**config.mk**
```make
export PLATFORM = ihp-sg13g2
export DESIGN_NAME = alt_ddrx_bank_sched
export DESIGN_NICKNAME = d
export VERILOG_FILES = /design/src/rtl/alt_ddrx_bank_sched.sv
export SDC_FILE = /design/constraint.sdc
export NUM_CORES = 1
export LEC_CHECK = 0
export BUFFER_PORTS_ARGS = -buffer_cell sg13g2_buf_2
export CAP_MARGIN = 30
export CORE_MARGIN = 17
export CORE_UTILIZATION = 50
export CTS_BUF_LIST = sg13g2_buf_4 sg13g2_buf_8 sg13g2_buf_16
export CTS_CLUSTER_DIAMETER = 150
export DETAILED_ROUTE_END_ITERATION = 8
export PLACE_DENSITY = 0.7
export SLEW_MARGIN = 20
export SYNTH_ARGS = -nofsm -noshare
export SYNTH_HDL_FRONTEND = slang
export SYNTH_SLANG_ARGS = --single-unit
export TNS_END_PERCENT = 100
```
**constraint.sdc**
```tcl
create_clock -name ctl_clk -period 7.9 [get_ports ctl_clk]
set_input_delay 1.975 -clock ctl_clk [delete_from_list [all_inputs] [get_ports ctl_clk]]
set_output_delay 1.975 -clock ctl_clk [all_outputs]
set_load 0.02 [all_outputs]
```
**src/rtl/alt_ddrx_bank_sched.sv**
```systemverilog
// alt_ddrx_bank_sched: open-row-tracking DDR command scheduler with ACT/PRE insertion and auto-refresh.
// The first command of a request is issued from IDLE on the accept edge; later ones issue when wait_cnt drains.
module alt_ddrx_bank_sched #(
    parameter int MEM_IF_CS_WIDTH  = 1,
    parameter int MEM_IF_BA_WIDTH  = 3,
    parameter int MEM_IF_ROW_WIDTH = 13,
    parameter int MEM_IF_COL_WIDTH = 10,
    parameter int T_RCD            = 3,
    parameter int T_RP             = 3,
    parameter int T_RFC            = 30,
    parameter int T_CCD            = 2,
    parameter int T_REFI           = 1560
) (
    input  logic                        ctl_clk,
    input  logic                        ctl_reset_n,
    input  logic                        ctl_cal_success,
    input  logic                        cmd_valid,
    output logic                        cmd_ready,
    input  logic                        cmd_write,
    input  logic [MEM_IF_BA_WIDTH-1:0]  cmd_bank,
    input  logic [MEM_IF_ROW_WIDTH-1:0] cmd_row,
    input  logic [MEM_IF_COL_WIDTH-1:0] cmd_col,
    output logic                        do_write,
    output logic                        do_read,
    output logic                        do_activate,
    output logic                        do_precharge,
    output logic                        do_precharge_all,
    output logic                        do_refresh,
    output logic                        do_auto_precharge,
    output logic                        do_burst_chop,
    output logic                        do_power_down,
    output logic                        do_self_rfsh,
    output logic                        do_lmr,
    output logic                        do_zqcal,
    output logic [MEM_IF_CS_WIDTH-1:0]  to_chip,
    output logic [MEM_IF_BA_WIDTH-1:0]  to_bank_addr,
    output logic [MEM_IF_ROW_WIDTH-1:0] to_row_addr,
    output logic [MEM_IF_COL_WIDTH-1:0] to_col_addr
);
    localparam int NB = 1 << MEM_IF_BA_WIDTH;
    localparam logic [15:0] RCD_L  = 16'(T_RCD - 1);
    localparam logic [15:0] RP_L   = 16'(T_RP - 1);
    localparam logic [15:0] RFC_L  = 16'(T_RFC - 1);
    localparam logic [15:0] CCD_L  = 16'(T_CCD - 1);
    localparam logic [15:0] REFI_L = 16'(T_REFI - 1);

    typedef enum logic [2:0] {INIT, IDLE, PRE, ACT, RW, PREALL, REF} state_t;
    typedef enum logic [2:0] {C_NONE, C_RW, C_ACT, C_PRE, C_PREALL, C_REF} cmd_t;

    state_t                              state_q, state_d;
    cmd_t                                issue;
    logic [15:0]                         wait_q, wait_d, refi_q, refi_d;
    logic                                pend_q, pend_d, ready_q, ready_d, acc, w, hit;
    logic [NB-1:0]                       open_q, open_d;
    logic [NB-1:0][MEM_IF_ROW_WIDTH-1:0] orow_q, orow_d;
    logic                                req_w_q, req_w_d;
    logic [MEM_IF_BA_WIDTH-1:0]          req_b_q, req_b_d, bank_q, bank_d, b;
    logic [MEM_IF_ROW_WIDTH-1:0]         req_r_q, req_r_d, row_q, row_d, r;
    logic [MEM_IF_COL_WIDTH-1:0]         req_c_q, req_c_d, col_q, col_d, c;
    logic [5:0]                          strobe_q, strobe_d;
    logic [MEM_IF_CS_WIDTH-1:0]          chip_q, chip_d;

    always_comb begin
        acc     = cmd_valid & ready_q;
        w       = acc ? cmd_write : req_w_q;
        b       = acc ? cmd_bank : req_b_q;
        r       = acc ? cmd_row : req_r_q;
        c       = acc ? cmd_col : req_c_q;
        hit     = open_q[b] & (orow_q[b] == r);
        req_w_d = w;
        req_b_d = b;
        req_r_d = r;
        req_c_d = c;
        state_d = state_q;
        wait_d  = (wait_q == '0) ? '0 : wait_q - 16'd1;
        refi_d  = (refi_q == '0) ? REFI_L : refi_q - 16'd1;
        pend_d  = pend_q | (refi_q == '0);
        open_d  = open_q;
        orow_d  = orow_q;
        bank_d  = bank_q;
        row_d   = row_q;
        col_d   = col_q;
        issue   = C_NONE;
        case (state_q)
            INIT:    state_d = IDLE;
            IDLE:    issue = (wait_q != '0) ? C_NONE :
                             acc ? (hit ? C_RW : open_q[b] ? C_PRE : C_ACT) :
                             pend_q ? ((|open_q) ? C_PREALL : C_REF) : C_NONE;
            PRE:     issue = (wait_q == '0) ? C_ACT : C_NONE;
            ACT:     issue = (wait_q == '0) ? C_RW : C_NONE;
            PREALL:  issue = (wait_q == '0) ? C_REF : C_NONE;
            default: state_d = (wait_q == '0) ? IDLE : state_q;
        endcase
        case (issue)
            C_RW:     begin state_d = RW;     wait_d = CCD_L; end
            C_ACT:    begin state_d = ACT;    wait_d = RCD_L; open_d[b] = 1'b1; orow_d[b] = r; end
            C_PRE:    begin state_d = PRE;    wait_d = RP_L;  open_d[b] = 1'b0; end
            C_PREALL: begin state_d = PREALL; wait_d = RP_L; end
            C_REF:    begin state_d = REF;    wait_d = RFC_L; open_d = '0; pend_d = 1'b0; end
            default:  ;
        endcase
        if (issue inside {C_RW, C_ACT, C_PRE}) {bank_d, row_d, col_d} = {b, r, c};
        strobe_d = {issue == C_REF, issue == C_PREALL, issue == C_PRE, issue == C_ACT,
                    issue == C_RW & !w, issue == C_RW & w};
        chip_d   = {MEM_IF_CS_WIDTH{issue != C_NONE}};
        if (!ctl_cal_success) begin
            state_d  = INIT;
            strobe_d = '0;
            chip_d   = '0;
            open_d   = '0;
            pend_d   = 1'b0;
            wait_d   = '0;
            refi_d   = REFI_L;
        end
        // INIT term delays ready by one cycle after calibration completes
        ready_d = (state_q != INIT) & (state_d == IDLE) & (wait_d == '0) & !pend_d;
    end

    always_ff @(posedge ctl_clk or negedge ctl_reset_n) begin
        if (!ctl_reset_n) begin
            state_q  <= INIT;
            wait_q   <= '0;
            refi_q   <= REFI_L;
            pend_q   <= 1'b0;
            ready_q  <= 1'b0;
            open_q   <= '0;
            orow_q   <= '0;
            req_w_q  <= 1'b0;
            req_b_q  <= '0;
            req_r_q  <= '0;
            req_c_q  <= '0;
            bank_q   <= '0;
            row_q    <= '0;
            col_q    <= '0;
            strobe_q <= '0;
            chip_q   <= '0;
        end else begin
            state_q  <= state_d;
            wait_q   <= wait_d;
            refi_q   <= refi_d;
            pend_q   <= pend_d;
            ready_q  <= ready_d;
            open_q   <= open_d;
            orow_q   <= orow_d;
            req_w_q  <= req_w_d;
            req_b_q  <= req_b_d;
            req_r_q  <= req_r_d;
            req_c_q  <= req_c_d;
            bank_q   <= bank_d;
            row_q    <= row_d;
            col_q    <= col_d;
            strobe_q <= strobe_d;
            chip_q   <= chip_d;
        end
    end

    assign cmd_ready         = ready_q;
    assign do_write          = strobe_q[0];
    assign do_read           = strobe_q[1];
    assign do_activate       = strobe_q[2];
    assign do_precharge      = strobe_q[3];
    assign do_precharge_all  = strobe_q[4];
    assign do_refresh        = strobe_q[5];
    assign do_auto_precharge = 1'b0;
    assign do_burst_chop     = 1'b0;
    assign do_power_down     = 1'b0;
    assign do_self_rfsh      = 1'b0;
    assign do_lmr            = 1'b0;
    assign do_zqcal          = 1'b0;
    assign to_chip           = chip_q;
    assign to_bank_addr      = bank_q;
    assign to_row_addr       = row_q;
    assign to_col_addr       = col_q;
endmodule

```
After elaboration in Yosys (flattened, before gate mapping)
Index checks and enable logic that the tools add are counted.
{ "totals": {"reg_bits": 209, "out_inout_bits": 40, "inputBits": 31, "elab_cells": 102} }
{ "op_classes": {"n_reduce_logical": 14, "n_mux": 38, "n_addsub": 2, "n_lt_le_gt_ge": 2, "n_eq_ne": 12, "bitwise_logic": 11} }
{ "op_table": {"columns": ["cell", "count"], "rows": [
  ["$bwmux 104", 1],
  ["$mux 16", 4],
  ["$logic_not 16->1", 3],
  ["$pmux 16 s3", 1],
  ["$bmux 13 s3", 1],
  ["$demux 13 s3", 1],
  ["$mux 13", 3],
  ["$sub 16x1->16 const B", 2],
  ["$pmux 8 s3", 1],
  ["$mux 3", 7],
  ["$reduce_bool 16->1", 1],
  ["$pmux 3 s5", 1],
  ["$eq 13x13->1", 1],
  ["$eq 3x2->1 const B", 4],
  ["$pmux 3 s4", 1],
  ["$mux 10", 1],
  ["$eq 3x1->1 const B", 3],
  ["$eq 3x3->1 const B", 3],
  ["$mux 1", 9],
  ["$reduce_bool 3->1", 3],
  ["$and 8x8->8", 1],
  ["$mux 8", 1],
  ["$not 8->8", 1],
  ["$or 8x8->8", 1],
  ["other kinds (16)", 24]
]} }

Longest topological paths before layout
Gate-level depths: netlist (run 1).
{ "depth": {"word_depth": 17, "mapped_depth": 17, "mapped_depth_nobuf": 12} }

Least setup slack after synthesis (run 1)
OpenSTA, ideal clock, no wires.
{ "synth_timing": {"path_type": "in2reg", "from": "input port cmd_valid", "to": "register orow_q[15] (netlist bit)", "required_time_ps": 7778, "cell_stages": 16, "setup_ps": 122, "path_buffers": 6, "arrival_time_ps": 3858, "slack_ps": 3920, "cell_sequence": "nand2_1 buf_4 buf_4 mux2_1 buf_2 a22oi_1 nor2_1 or4_1 or4_1 nor4_2 a21oi_2 buf_4 nand4_1 buf_2 buf_8 mux2_1"} }
{ "synth_between": {"elab_chain_len": 11, "word_cells_on_any_way": 21, "classes_between": "order compare (2); eq/ne (2); mux (14); bitwise (2); reduce/logical (1)"} }
{ "synth_rtl": {"columns": ["element", "line", "rtl"], "rows": [
  ["from (decl)", "17", "input logic cmd_valid,"],
  ["$and 1x1->1 (*)", "64", "acc = cmd_valid & ready_q;"],
  ["$mux 3", "66", "b = acc ? cmd_bank : req_b_q;"],
  ["$bmux 13 s3", "69", "hit = open_q[b] & (orow_q[b] == r);"],
  ["$mux 13 (implied by the code)", "69", null],
  ["$eq 13x13->1", "69", null],
  ["$and 1x1->1", "69", null],
  ["$mux 2", "87", "acc ? (hit ? C_RW : open_q[b] ? C_PRE : C_ACT) :"],
  ["$mux 3", "87", null],
  ["$mux 3", "86", "IDLE: issue = (wait_q != '0) ? C_NONE :"],
  ["$pmux 3 s4", "84", "case (state_q)"],
  ["$eq 3x2->1", "94", "case (issue)"],
  ["to (signal assigned)", "144", "orow_q <= orow_d;"],
  ["to (decl)", "55", "logic [NB-1:0][MEM_IF_ROW_WIDTH-1:0] orow_q, orow_d;"]
]} }
Mark *: on every way between the ends. The rest lies on a longest branch, timed or not. The select of a mux whose other input is x is not followed.
A chain may end at the register's enable or synchronous reset.

Worst setup path after layout (run 1)
{ "layout_timing": {"from": "input port cmd_valid", "to": "register row_q[7] (netlist: to_row_addr[7])"} }
{ "layout_between": {"elab_chain_len": 12, "word_cells_on_any_way": 18, "classes_between": "eq/ne (4); mux (11); bitwise (2); reduce/logical (1)"} }
{ "layout_rtl": {"columns": ["element", "line", "rtl"], "rows": [
  ["$and 1x1->1 (*)", "64", null],
  ["$mux 3", "66", null],
  ["$bmux 13 s3", "69", null],
  ["$mux 13 (implied by the code)", "69", null],
  ["$eq 13x13->1", "69", null],
  ["$and 1x1->1", "69", null],
  ["$mux 2", "87", null],
  ["$mux 3", "87", null],
  ["$mux 3", "86", null],
  ["$pmux 3 s4", "84", null],
  ["$eq 3x1->1 / $eq 3x2->1 (equally long branches)", "102", "if (issue inside {C_RW, C_ACT, C_PRE}) {bank_d, row_d, col_d} = {b, r, c};"],
  ["$reduce_bool 3->1", "102", null],
  ["to (signal assigned)", "150", "row_q <= row_d;"],
  ["to (decl)", "58", "logic [MEM_IF_ROW_WIDTH-1:0] req_r_q, req_r_d, row_q, row_d, r;"]
]} }
Marks and branches as above.

==> results.sh, run 1 <==
export IMPL_run_status="finished clean"
export IMPL_grt_first_pass_wirelength_mm=55.3
export IMPL_p_leak_nw=1120
export IMPL_clock_sinks=209
export IMPL_worst_setup_path_type="in2reg"
export IMPL_placement_cell_area_um2=19200
export IMPL_cap_violations=0
export IMPL_drive_gt1_share_pct=10.3
export IMPL_synth_seq_area_share_pct=54.7
export IMPL_switchingPower_mw=0.817
export IMPL_grt_ovfl_total=0
export IMPL_ios=71
export IMPL_grt_pass1_vias=7890
export IMPL_powerDensity_nw_per_um2=162
export IMPL_crit_required_ps=8080
export IMPL_holdWs_ps=272
export IMPL_antenna_found_initial=0
export IMPL_synthCells=932
export IMPL_numCtsBuffers=32
export IMPL_antenna_cells=0
export IMPL_postRouteAntennaNets=0
export IMPL_numPortBuffers=64
export IMPL_slew_headroom_pct=66.9
export IMPL_grt_setup_unrepaired="false"
export IMPL_taps=0
export IMPL_critPathMaxFanout=8
export IMPL_drcViolationCount=0
export IMPL_setup_viol_count_final=0
export IMPL_insertion_delay_ps=310
export IMPL_path_clk_slew_ps=30
export IMPL_start_util_pct=51.3
export IMPL_critPathCaptureType="flop"
export IMPL_finalHoldViolations=0
export IMPL_tightest_slew_ps=831
export IMPL_first_pass_iters=5
export IMPL_period_share_pct=69.2
export IMPL_final_common_cell="dfrbpq_1"
export IMPL_rr_worst_depth=17
export IMPL_clockPowerShare_pct=26.4
export IMPL_ys_seq_elements=209
export IMPL_clockBufferDepth=3
export IMPL_dp_hpwl_mm=26.6
export IMPL_wl_per_cell_um=33.8
export IMPL_routed_wl_mm=35.6
export IMPL_syn_area_um2=18700
export IMPL_core_area_um2=36500
export IMPL_gp_congestion=0.475
export IMPL_design_area_um2=20600
export IMPL_syn2layout_area_growth_pct=10.3
export IMPL_viasPerCell=7.02
export IMPL_cts_hold_buf=0
export IMPL_hold_depth=2
export IMPL_cts_setup_buffers=0
export IMPL_period_needed_ps=5470
export IMPL_synth_cell_type_count=34
export IMPL_p_sw_share_pct=24.4
export IMPL_worstPathArrival_ps=5640
export IMPL_die_area_um2=51700
export IMPL_grt_max_degree=9
export IMPL_timing_rr_end="to_row_addr[7]$_DFFE_PN0P_"
export IMPL_fmax_mhz=183
export IMPL_track_usage_pct=9.14
export IMPL_worstHoldPathType="reg2reg"
export IMPL_row_count=50
export IMPL_mostFrequentLayoutCells="209 x dfrbpq_1, 187 x mux2_1, 103 x buf_1, 64 x buf_2, 58 x nor2_1"
export IMPL_r2r_start="cmd_ready$_DFF_PN0_"
export IMPL_cts_htree_levels=2
export IMPL_finalMaxSlewViolations=0
export IMPL_cts_tree="built"
export IMPL_max_vdd_ir_drop_mv=1.68
export IMPL_cts_resized=0
export IMPL_startpoint_type="input port"
export IMPL_root_buffer="buf_8"
export IMPL_vias=7374
export IMPL_timing_reg2reg_setup_slack_ps=3920
export IMPL_drt_initial_drc_count=487
export IMPL_seqPwrFrac_pct=51.8
export IMPL_fanout_violations=0
export IMPL_skew_ps=10.5
export IMPL_combPwrFrac_pct=21.8
export IMPL_min_from="wait_q[15]$_DFF_PN0_"
export IMPL_die_y_um=227
export IMPL_avgSynthCellArea_um2=20.1
export IMPL_p_int_mw=2.53
export IMPL_die_w_um=227
export IMPL_setup_tns_ps=0
export IMPL_yosysWarningCount=1
export IMPL_fin_nets=1081
export IMPL_whs_endpoint="wait_q[15]$_DFF_PN0_"
-- how the worst max path moves through the flow --
stage	cells past startpoint	endpoint	slack [ps]	from
after floorplan	16	orow_q[15]$_DFFE_PN0P_	3920	cmd_valid
after global placement	18	to_row_addr[6]$_DFFE_PN0P_	2310	cmd_valid
after detailed placement	18	to_row_addr[7]$_DFFE_PN0P_	2080	cmd_valid
after CTS	18	to_row_addr[7]$_DFFE_PN0P_	2400	cmd_valid
after global routing	18	to_row_addr[7]$_DFFE_PN0P_	2100	cmd_valid
final	18	to_row_addr[7]$_DFFE_PN0P_	2430	cmd_valid
-- per-layer routing --
metal	vias to the layer above	wire, um	GRT usage, %
Metal3	182	16700	15.4
Metal1	3660	-	-
Metal5	-	16	0
Metal4	4	1050	0.0338
Metal2	3528	17800	21.8
-- per-stage QoR --
step                util (%)  std cells  power [mW]  setup slack (ps)
floorplan                  -        937        2.25              3920
global route            56.6       1051        3.46              2100
CTS                     56.6       1051        3.35              2400
global placement        52.7       1016        2.46              2310
detailed placement      52.7       1016        2.47              2080
finish                  56.6       1051        3.34              2430
-- logic make-up (layout without fill, tap and decap cells) --
family | count (synthesis) | after routing | synth area share, %
and+or+nand+nor | 254 | 254 | 12.1
DFF | 209 | 209 | 54.7
muxes | 187 | 187 | 18.1
AOI/OAI and AO/OA | 142 | 142 | 7.69
buffers and inverters | 117 | 231 | 5.56
xor gates and xnor gates | 22 | 22 | 1.71
other | 1 | 6 | 0.0388
-- critical path: stages --
cell and delay, ps:
buf_2 70, and2_1 90, buf_1 180, buf_1 200, buf_1 180, buf_1 180, buf_1 240, mux2_1 230
nor2b_1 60, a22oi_1 90, nand4_1 140, or4_1 190, nor4_2 190, a21oi_2 120, o21ai_1 640, buf_1 360
buf_1 270, mux2_1 220
-- cells in the mapped netlist (all sizes together) --
cell	number	area [um2]
nand3	17	154
a21o	12	152
and4	4	58.1
inv	29	171
nor2b	23	212
nor3	12	109
nand3b	6	76.2
a21oi	47	448
tielo	1	7.26
a221oi	3	43.5
nor2	58	421
or2	13	118
o21ai	41	372
dfrbpq	209	10200
nand2b	23	209
xor2	7	102
or4	3	43.5
mux2	187	3390
or3	1	12.7
nor4	14	174
nand4	23	250
buf	88	869
nand2	47	341
and2	10	90.7
a22oi	39	423
xnor2	15	218
-- cell type report --
type / instances / area, um2
fillers: 1872 / 15800
flip-flops and latches: 209 / 10200
multi-input cells: 605 / 7420
clock buffers: 34 / 1430
repair buffers: 167 / 1330
inverters: 29 / 171
tie cells: 6 / 43.5
clock inverters: 1 / 5.44
-- power by group through the flow --
stage	sequential [mW]	combinational [mW]	clock, mW
after floorplan	1.74	0.511	0
after global placement	1.74	0.718	0
after detailed placement	1.74	0.724	0
after CTS	1.73	0.728	0.888
after global routing	1.74	0.798	0.921
final	1.73	0.729	0.884
-- flip-flops by register name, indices dropped and copies added (netlist names), 6 cells and up --
| signal | count |
|---|---|
| orow_q | 104 |
| refi_q | 16 |
| wait_q | 16 |
| req_r_q | 13 |
| to_row_addr | 13 |
| req_c_q | 10 |
| to_col_addr | 10 |
| open_q | 8 |
| strobe_q | 6 |
Note: power is estimated with default switching activity, not from simulation.
==> run 2: changes to the inputs <==
Clock period 7.9 ns to 5.3 ns, I/O delays scaled along.
==> run 2 against run 1 <==
Effect of this change: utilization grew 0.13 points; final cell count rose by 0.29%; worst setup slack got worse by 1400 ps; clock power rose by 48%; critical path type unchanged; wire length hardly changed; global-route usage hardly changed; sequential power grew 49%; combinational power increased by 52%; total power rose by 50%; via count decreased by 1.4%; critical path depth shrank 2.
==> results.sh, run 2 (same netlist as run 1, synthesis figures left out) <==
export IMPL_run_status="finished clean"
export IMPL_critPathMaxFanout=8
export IMPL_timing_rr_end="to_col_addr[6]$_DFFE_PN0P_"
export IMPL_seqPwrFrac_pct=51.5
export IMPL_design_area_um2=20700
export IMPL_insertion_delay_ps=310
export IMPL_cts_hold_buf=0
export IMPL_period_needed_ps=4300
export IMPL_syn2layout_area_growth_pct=10.6
export IMPL_final_common_cell="dfrbpq_1"
export IMPL_powerDensity_nw_per_um2=242
export IMPL_setup_tns_ps=0
export IMPL_grt_max_degree=9
export IMPL_clockPowerShare_pct=26.3
export IMPL_switchingPower_mw=1.23
export IMPL_hold_depth=2
export IMPL_crit_top_cell="buf_1"
export IMPL_viasPerCell=6.90
export IMPL_grt_setup_unrepaired="false"
export IMPL_top_regs="orow_q x104, refi_q x16, wait_q x16"
export IMPL_path_clk_slew_ps=30
export IMPL_fin_nets=1084
export IMPL_first_pass_iters=4
export IMPL_cts_htree_levels=2
export IMPL_period_share_pct=81.1
export IMPL_cpPeakStageDelay_ps=500
export IMPL_tightest_slew_ps=851
export IMPL_r2r_start="req_b_q[1]$_DFF_PN0_"
export IMPL_cp_num_buf_inv=6
export IMPL_vias=7273
export IMPL_grt_first_pass_wirelength_mm=54.6
export IMPL_clock_sinks=209
export IMPL_whs_endpoint="wait_q[15]$_DFF_PN0_"
export IMPL_slowest_stage="o21ai_1"
export IMPL_p_leak_nw=1130
export IMPL_min_from="wait_q[15]$_DFF_PN0_"
export IMPL_clockBufferDepth=3
export IMPL_gp_congestion=0.529
export IMPL_cts_tree="built"
export IMPL_mostFrequentLayoutCells="209 x dfrbpq_1, 187 x mux2_1, 103 x buf_1, 65 x buf_2, 58 x nor2_1"
export IMPL_ios=71
export IMPL_worst_setup_path_type="in2reg"
export IMPL_fmax_mhz=233
export IMPL_placement_cell_area_um2=19300
export IMPL_combPwrFrac_pct=22.2
export IMPL_finalHoldViolations=0
export IMPL_startpoint_type="input port"
export IMPL_report_power_total_mw=5.00
export IMPL_wl_per_cell_um=33.8
export IMPL_core_area_um2=36500
export IMPL_setup_viol_count_final=0
export IMPL_crit_path_cell_trace="buf_2 -> and2_1 -> buf_1 -> buf_1 -> buf_1 -> mux2_1 -> nor2b_1 -> a22oi_1 -> nand4_1 -> or4_1 -> nor4_2 -> a21oi_2 -> buf_1 -> o21ai_1 -> buf_2 -> mux2_1"
export IMPL_row_count=50
export IMPL_antenna_cells=0
export IMPL_routed_wl_mm=35.6
export IMPL_holdWs_ps=269
export IMPL_p_sw_share_pct=24.6
export IMPL_largest_register_ffs=104
export IMPL_die_y_um=227
export IMPL_drive_gt1_share_pct=10.5
export IMPL_max_vdd_ir_drop_mv=3.68
export IMPL_cts_setup_buffers=0
export IMPL_numCtsBuffers=32
export IMPL_dp_hpwl_mm=26.6
export IMPL_die_area_um2=51700
export IMPL_skew_ps=10.0
export IMPL_crit_family="buffers and inverters"
export IMPL_root_buffer="buf_8"
export IMPL_antenna_found_initial=0
export IMPL_crit_required_ps=5480
export IMPL_fanout_violations=0
export IMPL_die_w_um=227
export IMPL_critPathCaptureType="flop"
export IMPL_rr_worst_depth=14
export IMPL_postRouteAntennaNets=0
export IMPL_cts_resized=0
export IMPL_track_usage_pct=9.10
export IMPL_p_int_mw=3.77
export IMPL_largest_register="orow_q"
export IMPL_numPortBuffers=64
export IMPL_taps=0
export IMPL_drcViolationCount=0
export IMPL_grt_pass1_vias=7616
export IMPL_grt_ovfl_total=0
export IMPL_start_util_pct=51.3
export IMPL_worstHoldPathType="reg2reg"
export IMPL_timing_reg2reg_setup_slack_ps=1760
export IMPL_slew_headroom_pct=66.0
export IMPL_worstPathArrival_ps=4480
export IMPL_cap_violations=0
export IMPL_finalMaxSlewViolations=0
export IMPL_drt_initial_drc_count=470
-- run 2: cell types whose count changed in the layout (fill, tap and decap cells not counted), sizes merged --
cell,change
buf,+3
-- run 2: routing by layer --
metal	GRT usage [%]	vias to the layer above	wire, um
Metal1	-	3667	-
Metal3	14.9	163	16300
Metal2	21.8	3439	17900
Metal5	0	-	40
Metal4	0.498	4	1360
-- run 2: power groups by stage --
stage | Clock, mW | Sequential, mW | Combinational (mW)
after floorplan | 0 | 2.60 | 0.762
after global placement | 0 | 2.59 | 1.09
after detailed placement | 0 | 2.60 | 1.10
after CTS | 1.32 | 2.58 | 1.11
after global routing | 1.38 | 2.60 | 1.21
final | 1.31 | 2.58 | 1.11
-- run 2: cell type report --
class	instances	area (um2)
timing repair buffer	170	1380
fill	1831	15800
clock buffer	34	1430
tie	6	43.5
multi-input combinational	605	7420
inverter	29	171
sequential	209	10200
clock inverter	1	5.44
-- run 2: worst max-delay path by stage --
stage / from / end / slack [ps] / depth (start not counted)
floorplan: cmd_valid / orow_q[15]$_DFFE_PN0P_ / 1970 / 16
global placement: cmd_valid / to_col_addr[0]$_DFFE_PN0P_ / 810 / 16
detailed placement: cmd_valid / to_row_addr[12]$_DFFE_PN0P_ / 700 / 16
CTS: cmd_valid / to_row_addr[12]$_DFFE_PN0P_ / 1020 / 16
global route: cmd_valid / to_col_addr[6]$_DFFE_PN0P_ / 750 / 16
finish: cmd_valid / to_col_addr[6]$_DFFE_PN0P_ / 1000 / 16
-- run 2: through the flow --
step | std cells | worst slack [ps] | utilization, %
6_report | 1054 | 1000 | 56.7
3_5_place_dp | 1019 | 700 | 52.8
3_3_place_gp | 1019 | 811 | 52.8
2_1_floorplan | 937 | 1970 | -
4_1_cts | 1054 | 1020 | 56.7
5_1_grt | 1054 | 752 | 56.7
-- run 2: worst reg2reg max path, stage by stage (launching register included) --
cell and delay [ps]:
dfrbpq_1 240, buf_1 180, buf_1 160, nand2_1 70, o21ai_1 490, buf_1 250, a22oi_1 150, nand4_1 100
nand4_1 170, nor4_2 320, a21oi_2 140, buf_1 170, o21ai_1 500, buf_2 290, mux2_1 190
==> run 3: changes to the inputs <==
Settings changed: PLACE_DENSITY 0.7 to 0.73.
Clock period 5.3 ns to 3.8 ns, I/O delays scaled along.
==> run 3 against run 2 <==
Effect of this change: wire length shrank 0.13%; hold slack gained 3.8 ps; largest cell class unchanged; sequential share of layout area shrank 0.60 points; total power grew 40%; critical path type unchanged; register-to-register slack lost 1100 ps.
==> results.sh, run 3 (same netlist as run 1, synthesis figures left out) <==
export IMPL_fin_cells=1076
export IMPL_slowest_stage="nand4_1"
export IMPL_finalMaxSlewViolations=0
export IMPL_worst_setup_path_type="in2reg"
export IMPL_final_common_cell="dfrbpq_1"
export IMPL_period_needed_ps=3410
export IMPL_syn2layout_area_growth_pct=11.9
export IMPL_insertion_delay_ps=300
export IMPL_die_y_um=227
export IMPL_p_leak_nw=1110
export IMPL_wl_per_cell_um=33.0
export IMPL_drt_initial_drc_count=462
export IMPL_die_w_um=227
export IMPL_grt_setup_unrepaired="false"
export IMPL_holdWs_ps=273
export IMPL_crit_family="simple AND/OR/NAND/NOR gates"
export IMPL_largest_register_ffs=104
export IMPL_grt_ovfl_total=0
export IMPL_setup_viol_count_final=0
export IMPL_numCtsBuffers=32
export IMPL_postRouteAntennaNets=0
export IMPL_top_regs="orow_q x104, refi_q x16, wait_q x16"
export IMPL_dp_cells=1041
export IMPL_critPathMaxFanout=7
export IMPL_largest_register="orow_q"
export IMPL_startpoint_type="input port"
export IMPL_routed_wl_mm=35.5
export IMPL_crit_required_ps=3980
export IMPL_grt_max_degree=9
export IMPL_clockBufferDepth=3
export IMPL_start_util_pct=51.3
export IMPL_switchingPower_mw=1.71
export IMPL_drive_gt1_share_pct=11.7
export IMPL_skew_ps=12.4
export IMPL_cts_resized=0
export IMPL_row_count=50
export IMPL_ios=71
export IMPL_viasPerCell=6.90
export IMPL_crit_path_cell_trace="buf_2 -> and2_1 -> and2_1 -> a21oi_2 -> inv_2 -> buf_2 -> mux2_1 -> a22oi_1 -> nand4_1 -> nand4_1 -> nor4_2 -> a21oi_2 -> buf_1 -> nand4_1 -> buf_2 -> mux2_1"
export IMPL_grt_pass1_vias=7904
export IMPL_core_area_um2=36500
export IMPL_fanout_violations=0
export IMPL_clock_sinks=209
export IMPL_fmax_mhz=293
export IMPL_root_buffer="buf_8"
export IMPL_worstHoldPathType="reg2reg"
export IMPL_p_sw_share_pct=24.4
export IMPL_tightest_slew_ps=748
export IMPL_vias=7421
export IMPL_antenna_found_initial=0
export IMPL_taps=0
export IMPL_path_clk_slew_ps=30
export IMPL_numPortBuffers=64
export IMPL_max_vdd_ir_drop_mv=3.53
export IMPL_mostFrequentLayoutCells="209 x dfrbpq_1, 187 x mux2_1, 110 x buf_1, 77 x buf_2, 58 x nor2_1"
export IMPL_setup_tns_ps=0
export IMPL_die_area_um2=51700
export IMPL_fin_nets=1106
export IMPL_seqPwrFrac_pct=51.3
export IMPL_drcViolationCount=0
export IMPL_finalHoldViolations=0
export IMPL_worstPathArrival_ps=3590
export IMPL_cts_setup_buffers=0
export IMPL_cts_hold_buf=0
export IMPL_cap_violations=0
export IMPL_clockPowerShare_pct=26.0
export IMPL_critPathCaptureType="flop"
export IMPL_track_usage_pct=9.11
export IMPL_powerDensity_nw_per_um2=335
export IMPL_first_pass_iters=5
export IMPL_placement_cell_area_um2=19500
export IMPL_run_status="finished clean"
export IMPL_slew_headroom_pct=70.2
export IMPL_cts_tree="built"
export IMPL_dp_hpwl_mm=26.4
export IMPL_filler_cell_count=1862
export IMPL_grt_first_pass_wirelength_mm=55.6
export IMPL_antenna_cells=0
export IMPL_p_int_mw=5.30
export IMPL_design_area_um2=20900
export IMPL_cp_num_buf_inv=5
export IMPL_combPwrFrac_pct=22.7
export IMPL_period_share_pct=89.7
export IMPL_cpPeakStageDelay_ps=570
export IMPL_cts_htree_levels=2
export IMPL_gp_congestion=0.483
-- run 3: cell count changes in the layout (fill, tap and decap cells not counted), sizes merged --
| cell | previous run | this run |
|---|---|---|
| buf | 204 | 226 |
-- run 3: through the flow --
step / setup slack (ps) / power [mW] / utilization, %
after floorplan: 845 / 4.69 / -
after global placement: 253 / 5.17 / 53.5
after detailed placement: 169 / 5.19 / 53.5
after CTS: 452 / 7.02 / 57.4
after global routing: 214 / 7.27 / 57.4
final: 393 / 7.02 / 57.4
-- run 3: worst min-delay path: stages (launching register included) --
cell,delay [ps]
dfrbpq_1,170
nand2_1,30
a21oi_1,30
-- run 3: layout make-up --
cell class	count	area, um2	share of cell area (%)
Sequential cell	209	10200	48.9
Multi-Input combinational cell	605	7420	35.4
Timing Repair Buffer	192	1630	7.77
Clock buffer	34	1430	6.84
Inverter	29	171	0.814
Tie cell	6	43.5	0.208
Clock inverter	1	5.44	0.0260
-- run 3: power groups by stage --
| stage | Combinational, mW | Sequential (mW) | Clock (mW) |
|---|---|---|---|
| floorplan | 1.06 | 3.62 | 0 |
| global placement | 1.56 | 3.61 | 0 |
| detailed placement | 1.57 | 3.62 | 0 |
| CTS | 1.58 | 3.60 | 1.84 |
| global route | 1.74 | 3.62 | 1.91 |
| finish | 1.59 | 3.60 | 1.82 |
-- run 3: worst paths after layout --
kind	start	to	slack, ps	depth (start not counted)
setup / recovery	cmd_valid	orow_q[94]$_DFFE_PN0P_	390	16
hold / removal	wait_q[15]$_DFF_PN0_	wait_q[15]$_DFF_PN0_	270	2
setup reg to reg	req_b_q[1]$_DFF_PN0_	orow_q[94]$_DFFE_PN0P_	680	14
hold reg to reg	wait_q[15]$_DFF_PN0_	wait_q[15]$_DFF_PN0_	270	2
max in group asynchronous	ctl_reset_n	orow_q[102]$_DFFE_PN0P_	1920	5
min in group asynchronous	ctl_reset_n	to_col_addr[4]$_DFFE_PN0P_	920	1
-- run 3: layer usage --
layer	vias up	global-route usage, %	wire length, um
Metal5	-	0	0
Metal2	3543	22.0	18000
Metal1	3713	-	-
Metal4	0	0.0253	1050
Metal3	165	15.1	16500
